### src/rtl/stage0_instruction_fetch_if.sv
// Purpose: handshake and data bundle between the fetch stage, its memory and decode.
// Latency: none; this only groups signals.
// Backpressure: stall_i from decode holds the output; mem_ack_i completes a fetch.
//
// Ports (from the fetch stage's point of view, modport master):
//   mem_req_o/mem_addr_o        : word fetch request, held until mem_ack_i
//   mem_ack_i/mem_data_i        : fetch completion and returned instruction word
//   stall_i                     : decode cannot accept a new instruction this cycle
//   redirect_i/redirect_addr_i  : one-cycle control-flow change and its target
//   valid_o/instruction_o/pc_o  : IF/ID output register
//   exception_o                 : sticky misaligned-fetch-target flag
interface stage0_instruction_fetch_if;
    logic        mem_req_o;
    logic [31:0] mem_addr_o;
    logic        mem_ack_i;
    logic [31:0] mem_data_i;
    logic        stall_i;
    logic        redirect_i;
    logic [31:0] redirect_addr_i;
    logic        valid_o;
    logic [31:0] instruction_o;
    logic [31:0] pc_o;
    logic        exception_o;

    modport master (
        output mem_req_o, mem_addr_o, valid_o, instruction_o, pc_o, exception_o,
        input  mem_ack_i, mem_data_i, stall_i, redirect_i, redirect_addr_i
    );

    modport slave (
        input  mem_req_o, mem_addr_o, valid_o, instruction_o, pc_o, exception_o,
        output mem_ack_i, mem_data_i, stall_i, redirect_i, redirect_addr_i
    );
endinterface

### src/rtl/stage0_instruction_fetch.sv
// Purpose: fetch stage - owns the fetch PC, issues word requests, fills the IF/ID register.
// Latency: instruction appears on valid_o/instruction_o/pc_o one cycle after its mem_ack_i.
// Backpressure: stall_i holds the output; one more word is parked in a skid buffer, then fetch pauses.
//
// Ports: clock_i (rising edge), resetn_i (async, active low), bus (stage0_instruction_fetch_if.master).
module stage0_instruction_fetch #(
    parameter logic [31:0] BOOT_ADDR = 32'h0000_0000
) (
    input  logic                         clock_i,
    input  logic                         resetn_i,
    stage0_instruction_fetch_if.master   bus
);

    localparam logic [31:0] NOP_INSTR = 32'h0000_0013;

    typedef enum logic [1:0] {
        S_REQ,      // request outstanding at pc_fetch
        S_HOLD,     // skid buffer full, waiting for decode to drain the output
        S_DISCARD,  // wrong-path request still outstanding; its data will be dropped
        S_HALT      // misaligned target; wait for an aligned redirect
    } state_t;

    state_t      state;
    logic [31:0] pc_fetch;
    logic [31:0] discard_addr;  // address of the abandoned request, kept on the bus until acked
    logic [31:0] skid_dat;      // skid occupancy is implied by state == S_HOLD
    logic [31:0] skid_pc;
    logic [31:0] instr_q;
    logic [31:0] pc_q;
    logic        valid_q;
    logic        exc_q;         // doubles as the pending-halt flag: both set and clear together

    logic        out_free;
    logic        redir_misaligned;

    assign out_free         = !valid_q || !bus.stall_i;
    assign redir_misaligned = (bus.redirect_addr_i[1:0] != 2'b00);

    // Gated by reset so no request escapes while the memory is itself held in reset.
    assign bus.mem_req_o  = resetn_i && ((state == S_REQ) || (state == S_DISCARD));
    // pc_fetch already moved to the redirect target, but the old request must stay stable.
    assign bus.mem_addr_o = (state == S_DISCARD) ? discard_addr : pc_fetch;

    assign bus.valid_o       = valid_q;
    assign bus.instruction_o = instr_q;
    assign bus.pc_o          = pc_q;
    assign bus.exception_o   = exc_q;

    always_ff @(posedge clock_i or negedge resetn_i) begin
        if (!resetn_i) begin
            state        <= S_REQ;
            pc_fetch     <= BOOT_ADDR;
            discard_addr <= BOOT_ADDR;
            skid_dat     <= NOP_INSTR;
            skid_pc      <= 32'h0;
            instr_q      <= NOP_INSTR;
            pc_q         <= 32'h0;
            valid_q      <= 1'b0;
            exc_q        <= 1'b0;
        end else if (bus.redirect_i) begin
            // Redirect beats stall and ack: the output and any parked word are wrong-path.
            valid_q  <= 1'b0;
            pc_fetch <= bus.redirect_addr_i;
            exc_q    <= redir_misaligned;
            case (state)
                S_REQ: begin
                    if (bus.mem_ack_i) begin
                        state <= redir_misaligned ? S_HALT : S_REQ;
                    end else begin
                        state        <= S_DISCARD;
                        discard_addr <= pc_fetch;
                    end
                end
                S_DISCARD: begin
                    if (bus.mem_ack_i) begin
                        state <= redir_misaligned ? S_HALT : S_REQ;
                    end
                end
                default: begin
                    // S_HOLD and S_HALT have nothing outstanding at the memory.
                    state <= redir_misaligned ? S_HALT : S_REQ;
                end
            endcase
        end else begin
            case (state)
                S_REQ: begin
                    if (bus.mem_ack_i) begin
                        pc_fetch <= pc_fetch + 32'd4;
                        if (out_free) begin
                            instr_q <= bus.mem_data_i;
                            pc_q    <= pc_fetch;
                            valid_q <= 1'b1;
                        end else begin
                            skid_dat <= bus.mem_data_i;
                            skid_pc  <= pc_fetch;
                            state    <= S_HOLD;
                        end
                    end else if (out_free) begin
                        valid_q <= 1'b0;
                    end
                end
                S_HOLD: begin
                    // Output is always valid here, so stall_i alone decides the drain.
                    if (!bus.stall_i) begin
                        instr_q <= skid_dat;
                        pc_q    <= skid_pc;
                        valid_q <= 1'b1;
                        state   <= S_REQ;
                    end
                end
                S_DISCARD: begin
                    if (out_free) begin
                        valid_q <= 1'b0;
                    end
                    if (bus.mem_ack_i) begin
                        state <= exc_q ? S_HALT : S_REQ;
                    end
                end
                S_HALT: begin
                    valid_q <= 1'b0;
                end
                default: begin
                    state <= S_REQ;
                end
            endcase
        end
    end

endmodule

### src/flat_wrapper.sv
// flat-port wrapper written by rule: the top's interface ports become plain ports
module stage0_instruction_fetch_flat 
#(
    parameter logic [31:0] BOOT_ADDR = 32'h0000_0000
)
  (clock_i, resetn_i, bus_mem_req_o, bus_mem_addr_o, bus_valid_o, bus_instruction_o, bus_pc_o, bus_exception_o, bus_mem_ack_i, bus_mem_data_i, bus_stall_i, bus_redirect_i, bus_redirect_addr_i);
  stage0_instruction_fetch_if bus_i ();
  input  logic clock_i;
  input  logic resetn_i;
  output wire logic [$bits(bus_i.mem_req_o)-1:0] bus_mem_req_o;
  output wire logic [$bits(bus_i.mem_addr_o)-1:0] bus_mem_addr_o;
  output wire logic [$bits(bus_i.valid_o)-1:0] bus_valid_o;
  output wire logic [$bits(bus_i.instruction_o)-1:0] bus_instruction_o;
  output wire logic [$bits(bus_i.pc_o)-1:0] bus_pc_o;
  output wire logic [$bits(bus_i.exception_o)-1:0] bus_exception_o;
  input wire logic [$bits(bus_i.mem_ack_i)-1:0] bus_mem_ack_i;
  input wire logic [$bits(bus_i.mem_data_i)-1:0] bus_mem_data_i;
  input wire logic [$bits(bus_i.stall_i)-1:0] bus_stall_i;
  input wire logic [$bits(bus_i.redirect_i)-1:0] bus_redirect_i;
  input wire logic [$bits(bus_i.redirect_addr_i)-1:0] bus_redirect_addr_i;
  assign bus_mem_req_o = bus_i.mem_req_o;
  assign bus_mem_addr_o = bus_i.mem_addr_o;
  assign bus_valid_o = bus_i.valid_o;
  assign bus_instruction_o = bus_i.instruction_o;
  assign bus_pc_o = bus_i.pc_o;
  assign bus_exception_o = bus_i.exception_o;
  assign bus_i.mem_ack_i = bus_mem_ack_i;
  assign bus_i.mem_data_i = bus_mem_data_i;
  assign bus_i.stall_i = bus_stall_i;
  assign bus_i.redirect_i = bus_redirect_i;
  assign bus_i.redirect_addr_i = bus_redirect_addr_i;
  stage0_instruction_fetch #(.BOOT_ADDR(BOOT_ADDR)) u_core (.clock_i(clock_i), .resetn_i(resetn_i), .bus(bus_i));
endmodule
### config.mk
export PLATFORM = asap7
export DESIGN_NAME = stage0_instruction_fetch_flat
export DESIGN_NICKNAME = d
export VERILOG_FILES = /design/src/rtl/stage0_instruction_fetch_if.sv /design/src/rtl/stage0_instruction_fetch.sv /design/src/flat_wrapper.sv
export SDC_FILE = /design/constraint.sdc
export NUM_CORES = 1
export LEC_CHECK = 0
export BUFFER_PORTS_ARGS = -buffer_cell BUFx2_ASAP7_75t_R
export CORE_MARGIN = 2
export CORE_UTILIZATION = 42
export CORNER = WC
export DETAILED_ROUTE_END_ITERATION = 10
export PLACE_DENSITY_LB_ADDON = 0.05
export SLEW_MARGIN = 15
export SYNTH_ARGS = -nofsm -noshare
export SYNTH_HDL_FRONTEND = slang
export SYNTH_SLANG_ARGS = --single-unit
### constraint.sdc
# times in ps, capacitances in fF
create_clock -name clock_i -period 560 [get_ports clock_i]
set_clock_uncertainty 10 [all_clocks]
set_input_delay 56 -clock clock_i [delete_from_list [all_inputs] [get_ports clock_i]]
set_output_delay 56 -clock clock_i [all_outputs]
set_load 2 [all_outputs]
## Word-level counts from Yosys, hierarchy flattened

Cells that the tools add are included.

- Reductions and logical operators: 17
- Bitwise logic cells: 3
- Add/subtract/negate cells: 1
- Multiplexer cells: 29
- Equality and inequality tests: 11

Operators by type and width:

| kind | number |
|---|---|
| 2-to-1 mux 32 bit | 10 |
| one-hot mux 32 bit (2 select lines) | 2 |
| adder 32 x 3 -> 32 bit, second input constant | 1 |
| 2-to-1 mux 2 bit | 9 |
| AND reduction 5 bit | 2 |
| inequality test 3 bit, second input constant | 3 |
| nonzero test 2 bit | 4 |
| inequality test 2 bit, second input constant | 3 |
| one-hot mux 2 bit (3 select lines) | 1 |
| 2-to-1 mux 1 bit | 5 |
| == test 2 bit, second input constant | 2 |
| inequality test 4 x 3 -> 1 bit, second input constant | 1 |
| one-hot mux 1 bit (4 select lines) | 1 |
| one-hot mux 2 bit (2 select lines) | 1 |
| AND reduction 2 bit | 2 |
| AND reduction 4 bit | 1 |
| nonzero test 4 bit | 1 |
| inverter 1 bit | 3 |
| AND reduction 3 bit | 1 |
| == test 2 x 1 -> 1 bit, second input constant | 1 |
| logical NOT 1 bit | 2 |
| logical NOT 2 bit | 1 |
| logical OR 1 bit | 2 |
| inequality test 2 x 1 -> 1 bit, second input constant | 1 |
| logical AND 1 bit | 1 |

- Word-level logic and storage cells: 70
- Flip-flop bits (word level): 196
- Input bits: 69
- Output and inout bits: 99

## Longest topological paths before layout

Gate-level depths: netlist of the first run.

- Word-level depth: 6
- Depth in mapped cells: 8
- Gate-level depth less buffers: 5

## Worst setup path before layout of the first run

No wires, ideal clock.

- Path kind: reg-to-reg
- Start point: register u_core.pc_fetch[6]
- End point: register u_core.pc_fetch[15]
- Cell stages (with the launch flop): 8
- Arrival: 458.1 ps
- Period minus slack after synthesis: 502.8 ps
- Data required time: 515.3 ps
- Library setup time: 34.7 ps
- Buffers on the path: 2
- Path slack: 57.2 ps
- Cells stage by stage: DFFASRHQNx1 > BUFx6f > OR5x1 > OR4x2 > BUFx6f > OR3x1 > XOR2x2 > AO21x1

- Longest elaborated chain between the ends: 4

RTL lines:

| what | line | RTL |
|---|---|---|
| start: declaration | stage0_instruction_fetch.sv:24 | `logic [31:0] pc_fetch;` |
| start signal: assignment | stage0_instruction_fetch.sv:63 | `pc_fetch <= bus.redirect_addr_i;` |
| start signal: assignment | stage0_instruction_fetch.sv:88 | `pc_fetch <= pc_fetch + 32'd4;` |
| adder 32 x 3 -> 32 bit | stage0_instruction_fetch.sv:88 |  |
| 2-to-1 mux 32 bit | stage0_instruction_fetch.sv:87 | `if (bus.mem_ack_i) begin` |
| 2-to-1 mux 32 bit | stage0_instruction_fetch.sv:85 | `case (state)` |
| 2-to-1 mux 32 bit | stage0_instruction_fetch.sv:60 | `end else if (bus.redirect_i) begin` |

No other way between the ends. The select of a mux whose other input is x is not followed.
A chain may end at the register's enable or synchronous reset.

## Worst setup path in the final report of the first run

- Start point: register u_core.state[0]
- End point: output bus_mem_addr_o[28]

- Longest elaborated chain between the ends: 2

RTL lines:

| what | line | RTL |
|---|---|---|
| start: declaration | stage0_instruction_fetch.sv:23 | `state_t state;` |
| start signal: assignment | stage0_instruction_fetch.sv:68 | `state <= redir_misaligned ? S_HALT : S_REQ;` |
| start signal: assignment | stage0_instruction_fetch.sv:76 | `state <= redir_misaligned ? S_HALT : S_REQ;` |
| start signal: assignment | stage0_instruction_fetch.sv:81 | `state <= redir_misaligned ? S_HALT : S_REQ;` |
| == test 2 bit | stage0_instruction_fetch.sv:42 | `assign bus.mem_addr_o = (state == S_DISCARD) ? discard_addr : pc_fetch;` |
| 2-to-1 mux 32 bit | stage0_instruction_fetch.sv:42 |  |
| end: declaration | flat_wrapper.sv:11 | `output wire logic [$bits(bus_i.mem_addr_o)-1:0] bus_mem_addr_o;` |

No other way between the ends.

==> summary.txt, run 1 <==
Status: complete, no violations
Register area: 74.3 um2
FF-to-FF setup slack: 22 ps
RSZ-0062 raised after global routing: true
Post-detailed-route wirelength per cell: 2.10 um
TritonRoute pass-1 iters: 4
Final Critical Period: 547 ps
Layout area overhead: 28.0%
M4 usage: 2.53%
Multi-input logic area: 63.5 um2
Post-synthesis compound-gate area fraction: 23.0%
Max Fclk: 1830 MHz
First-pass GRT wire length: 5680 um
Crit path DAT: 481 ps
Seq/Total Area, Yosys: 49.6%
Die area: 524 um2
Ant diodes: 0
Clock Latency Late Sink: 129 ps
Total CTS buffers: 17
Crit Reg-Reg Startpoint: u_core.pc_fetch[6]
Power Density: 7300 mW/mm2
Port Buffer Count: 167
M2 usage: 20.2%
DR WL M3: 1690 um
Cell Rows: 69
Die extent in y: 22.9 um
Final HPWL DP: 2470 um
Gpl congestion: 0.560
Synth async-reset ratio: 100%
Placement Setup Slack: 24.1 ps
Synth warnings: 1
Layer with the highest usage: M2
CTS Root Cell: BUFx4
Synthesized area: 150 um2
Worst-Margin Slew: 234 ps
Starting Density: 42.8%
Max cap viols: 0
DRC Markers: 0
DR iter-0 viols: 199
Final number of setup-violating endpoints: 0
DRT M2 WL: 1500 um
Num Clock Sinks: 196
Synth cell types: 33
Gr usage total: 8.34%
Area leader, netlist: DFFASRHQNx1
Largest net degree at the start of global routing: 88
Slew Limit Fails: 0
Setup ws final: 12.8 ps
CP Class: register to output pin
Worst Hold Class: primary input to asynchronous set/reset pin
Fill cell count: 2035
CTS tree: built
Crit share post-route: 97.7%
Worst vdd ir: 3.40 mV
Htree depth: 4
Vias in the first global route: 10276
Total chip power: 1.40 mW
Worst Setup Start Kind: register
Slew Limit Headroom: 27.0%
Layout cell share with drive strength beyond 1: 40.7%
Via-to-Cell Ratio: 6.65
Critical Path Sink Type: output pin
Total number of vias: 11383
Cells on worst reg2reg path: 7
Clk pin slew, worst setup/hold paths: 28 ps
Drt total wl: 3600 um
Final net count: 1631
Adder-cell share of the synthesized area: 0%
Die width: 22.9 um
Number of I/O pins: 168
Leak Pwr: 1850 nW
GR Util M3: 16.1%
Routed wl M4: 303 um
R2r endpoint: u_core.pc_fetch[28]
Dominant cells by area after synthesis: DFFASRHQNx1, AOI21x1, NAND2x1, AO21x1, OA211x2
Simple-Gate Fraction of Synth Area: 18.0%
ANT nets after route: 0
Synth Register Bits: 196
Clock buffer depth: 2
Worst EP required: 494 ps
Syn avg cell area: 0.145 um2
Syn Inst Count: 1032
Crit path max fanout: 20
Post-synth top flop: DFFASRHQNx1
Hold Fails Final Rpt: 0
Cell Area, Placed: 172 um2
GR Overflow Total: 0
Core Region: 350 um2
Post-synthesis xor/xnor area fraction: 1.28%
Share of the synthesized area in the top cell type: 49.6%
Final Instance Area: 192 um2
Largest family of logic cells by synthesized area: compound AO/OA/AOI/OAI gates
==> cells in the mapped netlist (all sizes together), types with 20 or more instances <==
cell type and n:
AND2 56, AND3 44, AO21 95, AOI21 99, BUF 99, DFFASRHQN 196, INV 104, NAND2 106
NOR2 37, OA21 37, OA211 66, OR3 21, OR4 20
==> worst max-delay path by stage <==
stage	end	from	slack, ps
final	bus_mem_addr_o[28]	u_core.state[0]	13
after detailed placement	u_core.bus.instruction_o[1]	u_core.state[0]	24
after global placement	u_core.bus.instruction_o[7]	u_core.state[0]	33
after global routing	bus_mem_addr_o[28]	u_core.state[0]	-11
after floorplan	u_core.pc_fetch[15]	u_core.pc_fetch[6]	57
after CTS	bus_mem_addr_o[2]	u_core.state[0]	5
==> cell families (layout without fill, tap and decap cells) <==
logic type / after synthesis / in the layout
compound gates: 318 / 318
xor+xnor: 12 / 12
buf+inv: 203 / 551
flops: 196 / 196
other cells: 1 / 196
simple gates: 302 / 302
==> registers in the layout, summed over array words and instances (netlist names) <==
name and flops:
u_core.bus.valid_o 1, u_core.bus.instruction_o 32, u_core.discard_addr 32, u_core.bus.pc_o 32
u_core.skid_pc 32, u_core.skid_dat 32, u_core.state 2, u_core.bus.exception_o 1
u_core.pc_fetch 32
==> what timing repair did <==
action	CTS	global route
gates resized for setup	7	8
endpoints found under the setup margin	32	64
hold endpoints to repair	126	12
setup buffers	1	0
hold buffers	182	12
==> final cells by class <==
cell class                 instances  area share (%)
tie                              196            4.47
sequential                       196            38.7
multi-input combinational        632            33.1
inverter                         104            2.39
timing repair buffer             415            16.3
clock inverter                    14            1.08
tap                              138            2.10
clock buffer                      18            1.86
==> through the flow <==
stage / TNS, ps / utilization [%] / cells / hold WS [ps]
floorplan: 0 / - / 1227 / 3.16
global placement: 0 / 49.0 / 1486 / 60.2
detailed placement: 0 / 49.0 / 1486 / 59.1
CTS: 0 / 54.5 / 1701 / 0.0333
global route: -210 / 54.8 / 1713 / 0.428
finish: 0 / 54.8 / 1713 / 1.70
==> worst max-delay path, cell delays in order (launching register included) <==
cell and delay (ps):
DFFASRHQNx1 113, BUFx5 68, NAND2x2 45, BUFx4f 58
AOI21x1 21, BUFx2 42
==> metal layers <==
| metal | share of wire [%] | up-vias |
|---|---|---|
| M1 | - | 4286 |
| M2 | 42 | 6411 |
| M3 | 47 | 576 |
| M4 | 8.4 | 110 |
| M5 | 2.8 | 0 |
| M6 | 0 | 0 |
| M7 | 0 | - |
==> power breakdown <==
part	switching, mW	internal [mW]
Sequential	0.0646	0.472
Clock	0.131	0.117
Combinational	0.330	0.283
==> placed cells by master (no fill, tap or decap), types with 2 or more instances in the layout <==
cell and instances:
AND2x2 56, AND3x1 44, AO21x1 95, AO22x1 2, AO31x2 2, AOI21x1 99, AOI221x1 2, BUFx10 17
BUFx2 394, BUFx3 5, BUFx4 2, BUFx4f 3, BUFx5 4, BUFx6f 7, CKINVDCx5p33 2, DFFASRHQNx1 196
INVx1 102, INVx2 2, INVx3 2, INVx4 4, INVx5 2, INVx6 2, NAND2x1 105, NOR2x1 37
OA211x2 66, OA21x2 37, OAI21x1 11, OR2x2 11, OR3x1 21, OR4x1 17, OR4x2 3, OR5x1 3
TIEHIx1 196, XOR2x2 11
(Power assumes the default switching activity.)
==> run 2: changes to the inputs <==
--- a/config.mk
+++ b/config.mk
@@ -7,7 +7,7 @@
 export LEC_CHECK = 0
 export BUFFER_PORTS_ARGS = -buffer_cell BUFx2_ASAP7_75t_R
 export CORE_MARGIN = 2
-export CORE_UTILIZATION = 42
+export CORE_UTILIZATION = 55
 export CORNER = WC
 export DETAILED_ROUTE_END_ITERATION = 10
 export PLACE_DENSITY_LB_ADDON = 0.05
==> run 2 against run 1 <==
Routed wire length decreased by 4.6%. First-iteration DRC count increased by 55%. Flip-flop and latch count unchanged. Register-to-register slack worse by 4 ps. Utilization up 18 points.
==> summary.txt, run 2 (synthesis gave the netlist of run 1 again) <==
Num Clock Sinks: 196
Fill cell count: 1426
Critical Path Most Common Cell: NAND2x1
Commonest non-fill, non-tap cells in the layout: BUFx2, DFFASRHQNx1, TIEHIx1, NAND2x1, INVx1
Vias in the first global route: 10184
CP Class: register to register
Placement Setup Slack: 36.6 ps
Critical path buffers and inverters: 3
Total CTS buffers: 17
DR iter-0 viols: 309
Cells on worst reg2reg path: 7
DRT M2 WL: 1240 um
Util after Layout: 72.6%
Port Buffer Count: 167
Slowest library cell on the worst path: BUFx3
Worst-Margin Slew: 210 ps
Power Density: 7300 mW/mm2
FF-to-FF setup slack: 18 ps
CP max stage delay: 98 ps
Core Region: 266 um2
CP cell instances: BUFx6f, INVx1, NAND2x1, BUFx3, NAND2x1, OA211x2, AOI21x1
Final number of setup-violating endpoints: 0
Die extent in y: 20.5 um
Die width: 20.5 um
DR WL M3: 1690 um
Starting Density: 56.4%
Hold Fails Final Rpt: 0
Crit path max fanout: 46
Number of I/O pins: 168
CTS tree: built
Gr usage total: 9.66%
Final HPWL DP: 2340 um
ANT nets after route: 0
Worst EP required: 645 ps
Total number of vias: 11532
Routed wl M4: 395 um
TNS Setup: 0 ps
Worst vdd ir: 4.54 mV
Gpl congestion: 0.568
GR Overflow Total: 0
Layout cell share with drive strength beyond 1: 40.4%
Setup ws final: 18.1 ps
Ant diodes: 0
# placed instances: 1475
Commonest non-fill, non-tap cell in the layout: BUFx2
Slew Limit Headroom: 34.3%
TritonRoute pass-1 iters: 4
Cell Area, Placed: 172 um2
Status: complete, no violations
First-pass GRT wire length: 5290 um
Cell Rows: 60
Drt total wl: 3440 um
Final net count: 1625
Max Fclk: 1850 MHz
Final Critical Period: 542 ps
Htree depth: 4
Die area: 421 um2
Largest net degree at the start of global routing: 73
Critical Path Sink Type: register
Clock Latency Late Sink: 131 ps
CTS Root Cell: BUFx4
Crit share post-route: 96.8%
Clk pin slew, worst setup/hold paths: 29 ps
Crit path DAT: 627 ps
Layout area overhead: 28.8%
RSZ-0062 raised after global routing: false
R2r endpoint: u_core.bus.instruction_o[6]
Max cap viols: 0
Cell count along the critical path: 7
Worst Setup Start Kind: register
Crit Reg-Reg Startpoint: u_core.state[0]
Cell family with most CP delay: buffers and inverters
Leak Pwr: 1880 nW
Slew Limit Fails: 0
Final Instance Area: 193 um2
Via-to-Cell Ratio: 6.83
Post-detailed-route wirelength per cell: 2.04 um
Crit path launch: u_core.state[0]
Worst setup endpoint: u_core.bus.instruction_o[6]
Clock buffer depth: 2
DRC Markers: 0
Worst Hold Class: primary input to asynchronous set/reset pin
Layout Cells excl Fill: 1689
run 2: cell count changes in the layout (fill, tap and decap cells not counted), sizes merged:
cell,delta
BUF,-7
CKINVDC,+7
NAND2,+1
INV,-7
run 2: how the worst min path moves through the flow:
| stage | from | end | slack, ps | cells after the start |
|---|---|---|---|---|
| final | resetn_i | u_core.bus.pc_o[0] | 1 | 4 |
| after floorplan | resetn_i | u_core.bus.instruction_o[0] | 3 | 0 |
| after global placement | resetn_i | u_core.bus.pc_o[0] | 67 | 1 |
| after CTS | bus_mem_data_i[7] | u_core.skid_dat[7] | 0.2 | 4 |
| after global routing | bus_mem_data_i[8] | u_core.skid_dat[8] | 0.2 | 4 |
| after detailed placement | resetn_i | u_core.bus.pc_o[0] | 67 | 1 |
run 2: repair_timing:
action / 4_1_cts / 5_1_grt
endpoints found under the setup margin: 32 / 31
pin swaps: 1 / 1
hold buffers: 151 / 28
gates cloned: 1 / 0
setup buffers: 2 / 0
hold endpoints to repair: 136 / 30
run 2: power breakdown:
group	switching, mW	internal (mW)	total [mW]
Clock	0.140	0.120	0.261
Sequential	0.0649	0.472	0.538
Combinational	0.330	0.280	0.611
run 2: stage by stage:
step / power, mW / hold WS, ps
2_1_floorplan: 0.974 / 3.16
3_3_place_gp: 1.12 / 66.8
3_5_place_dp: 1.13 / 66.6
4_1_cts: 1.41 / 0.193
5_1_grt: 1.46 / 0.227
6_report: 1.41 / 1.40
run 2: metal layers:
| metal | track usage [%] | vias up | part of all wire (%) |
|---|---|---|---|
| M1 | - | 4275 | - |
| M2 | 22.7 | 6405 | 36 |
| M3 | 19.4 | 751 | 49 |
| M4 | 2.82 | 101 | 11 |
| M5 | 2.35 | 0 | 3.3 |
| M6 | 0 | 0 | 0 |
| M7 | 0 | - | 0 |
run 2: final cells by class:
cell class / instances / area, um2 / share of cell area, %
Sequential cell: 196 / 74.3 / 38.5
Multi-Input combinational cell: 633 / 63.6 / 32.9
Timing Repair Buffer: 408 / 31.3 / 16.2
Tie cell: 196 / 8.57 / 4.44
Inverter: 104 / 4.59 / 2.38
Clock inverter: 14 / 3.72 / 1.93
Clock buffer: 18 / 3.54 / 1.83
Tap cell: 120 / 3.50 / 1.81
run 2: worst min-delay path: cells and delay by family:
kind | cells | cell delay (ps)
buf+inv | 4 | 129
==> run 3: changes to the inputs <==
--- a/config.mk
+++ b/config.mk
@@ -5,6 +5,7 @@
 export SDC_FILE = /design/constraint.sdc
 export NUM_CORES = 1
 export LEC_CHECK = 0
+export ABC_AREA = 1
 export BUFFER_PORTS_ARGS = -buffer_cell BUFx2_ASAP7_75t_R
 export CORE_MARGIN = 2
 export CORE_UTILIZATION = 55
==> run 3 against run 2 <==
Maximum frequency rose by 0.71%. Critical path type is now register to output pin. Routed wire length decreased by 1.3%. Clock-buffer cell count grew 5. Final cell count grew 4.8%.
==> summary.txt, run 3 <==
Slew Limit Headroom: 19.3%
CP Class: register to output pin
Seq/Total Area, Yosys: 46.9%
GR Overflow Total: 0
Post-synth top flop: DFFASRHQNx1
Setup ws final: 21.9 ps
Final HPWL DP: 2420 um
Clock Latency Late Sink: 128 ps
Vias in the first global route: 10431
Final net count: 1702
Internal power: 1.07 mW
Clock buffer depth: 2
Gr usage total: 9.35%
Worst vdd ir: 3.73 mV
Reg power frac: 36.4%
# placed instances: 1570
Final Instance Area: 196 um2
Die extent in y: 21.0 um
Worst Hold Class: primary input to register
Commonest non-fill, non-tap cells in the layout: BUFx2, NOR2x1, DFFASRHQNx1, TIEHIx1, AO21x1
R2r endpoint: u_core.bus.pc_o[0]
Via-to-Cell Ratio: 6.50
Max cap viols: 0
ANT nets after route: 0
Switching power: 0.682 mW
TritonRoute pass-1 iters: 4
Worst Setup Start Kind: register
Synth top cells by count: NOR2x1, DFFASRHQNx1, AO21x1
First-pass GRT wire length: 5390 um
Drt total wl: 3400 um
Hold Path Cell Cnt: 4
Ant diodes: 0
FF-to-FF setup slack: 39 ps
Cell Rows: 62
Placement Setup Slack: 71.8 ps
Num Clock Sinks: 196
Crit path max fanout: 25
Die width: 21.0 um
CTS Root Cell: BUFx4
Layout area overhead: 24.0%
Dominant cells by area after synthesis: DFFASRHQNx1, NOR2x1, AO21x1, NAND2x1, OAI21x1
RSZ-0062 raised after global routing: false
Post-detailed-route wirelength per cell: 1.92 um
Starting Density: 56.0%
Clk pwr share: 14.0%
Status: complete, no violations
WHS Endpoint: u_core.skid_dat[22]
Worst EP required: 494 ps
Most common cell in the synthesized netlist: NOR2x1
Commonest non-fill, non-tap cell in the layout: BUFx2
Crit path DAT: 472 ps
Area leader, netlist: DFFASRHQNx1
Synth warnings: 1
Cells on worst reg2reg path: 7
Min-delay src: bus_mem_data_i[22]
Cell Area, Placed: 179 um2
Sw Share: 39.0%
Combinational Power Share: 49.6%
DRT M2 WL: 1320 um
Clk pin slew, worst setup/hold paths: 29 ps
Synth async-reset ratio: 100%
Util after Layout: 69.4%
DRC Markers: 0
Power Density: 8900 mW/mm2
Largest net degree at the start of global routing: 84
Routed wl M4: 326 um
Hold Fails Final Rpt: 0
Gpl congestion: 0.571
Total number of vias: 11511
DR iter-0 viols: 293
DR WL M3: 1640 um
Final number of setup-violating endpoints: 0
Crit Reg-Reg Startpoint: u_core.state[1]
Final Critical Period: 538 ps
Core Region: 283 um2
Crit share post-route: 96.1%
Critical Path Sink Type: output pin
Worst-Margin Slew: 258 ps
Slew Limit Fails: 0
Share of the synthesized area in the top cell type: 46.9%
Synthesized area: 158 um2
Max Fclk: 1860 MHz
Number of I/O pins: 168
Syn Inst Count: 1124
Leak Pwr: 1730 nW
Layout Cells excl Fill: 1770
Synth Register Bits: 196
Htree depth: 4
Die area: 440 um2
Synth cell types: 30
CTS tree: built
Layout cell share with drive strength beyond 1: 28.3%
Port Buffer Count: 167
Syn avg cell area: 0.141 um2
Total CTS buffers: 17
## run 3: changes by cell type after synthesis, moves of 11 or more
cell,change
AND2x2,-44
AND3x1,-34
AO21x1,+83
AOI21x1,-94
AOI22x1,+12
BUFx2,-54
BUFx3,+11
NAND2x1,+37
NOR2x1,+173
OA211x2,-64
OAI21x1,+90
OR3x1,-16
OR4x1,-17
## run 3: metrics by stage
| step | power [mW] | setup TNS, ps | hold WS (ps) |
|---|---|---|---|
| 2_1_floorplan | 1.31 | 0 | 3.16 |
| 3_3_place_gp | 1.48 | 0 | 61.0 |
| 3_5_place_dp | 1.48 | 0 | 60.6 |
| 4_1_cts | 1.75 | -0.324 | 0.0370 |
| 5_1_grt | 1.82 | 0 | 0.00765 |
| 6_report | 1.75 | 0 | 4.85 |
## run 3: worst max path at each step
stage | startpoint | to | slack [ps] | cells past startpoint
after floorplan | u_core.state[0] | bus_mem_addr_o[10] | 125 | 7
after global placement | u_core.state[1] | u_core.bus.instruction_o[29] | 80 | 6
after detailed placement | u_core.state[0] | bus_mem_addr_o[24] | 72 | 7
after CTS | u_core.state[0] | bus_mem_addr_o[24] | -0.3 | 7
after global routing | u_core.state[0] | bus_mem_addr_o[27] | 1 | 7
final | u_core.state[0] | bus_mem_addr_o[21] | 22 | 7
## run 3: final cells by class
| type | count | area [um2] |
|---|---|---|
| clock buffer | 23 | 4.14 |
| clock inverter | 9 | 1.05 |
| fill | 1571 | 86.4 |
| inverter | 107 | 4.77 |
| multi-input combinational | 752 | 72.4 |
| sequential | 196 | 74.3 |
| tap | 124 | 3.62 |
| tie | 196 | 8.57 |
| timing repair buffer | 362 | 27.6 |
| timing repair inverter | 1 | 0.0437 |
## run 3: power by group through the flow
stage	logic [mW]	clock network [mW]	registers, mW
global placement	0.831	0	0.645
global route	0.921	0.256	0.646
finish	0.868	0.244	0.638
detailed placement	0.836	0	0.646
floorplan	0.675	0	0.635
CTS	0.869	0.247	0.638
## run 3: cells by family after synthesis
family | share of synthesized area [%]
buf+inv | 7.42
flops | 46.9
compound gates | 22.4
xor+xnor | 0.810
simple gates | 22.5
other cells | 0.0276
## run 3: routing by layer
| metal | share of wire [%] | global-route usage (%) | vias up |
|---|---|---|---|
| M3 | 48 | 18.9 | 634 |
| M2 | 39 | 22.1 | 6341 |
| M4 | 9.6 | 2.65 | 105 |
| M6 | 0 | 0 | 0 |
| M7 | 0 | 0 | - |
| M1 | - | - | 4431 |
| M5 | 3.3 | 2.10 | 0 |
## run 3: worst max-delay path: stages (launching register included)
cell	delay [ps]
DFFASRHQNx1	102
INVx2	35
NOR2x2	30
INVx3	30
BUFx10	50
NOR2x1	21
AO21x1	35
BUFx2	34
## run 3: repair_timing
action | CTS | global route
setup buffers | 2 | 4
resized for setup | 9 | 2
setup endpoints to repair | 29 | 29
endpoints found under the hold margin | 132 | 13
hold buffers | 153 | 8
cloned | 0 | 1
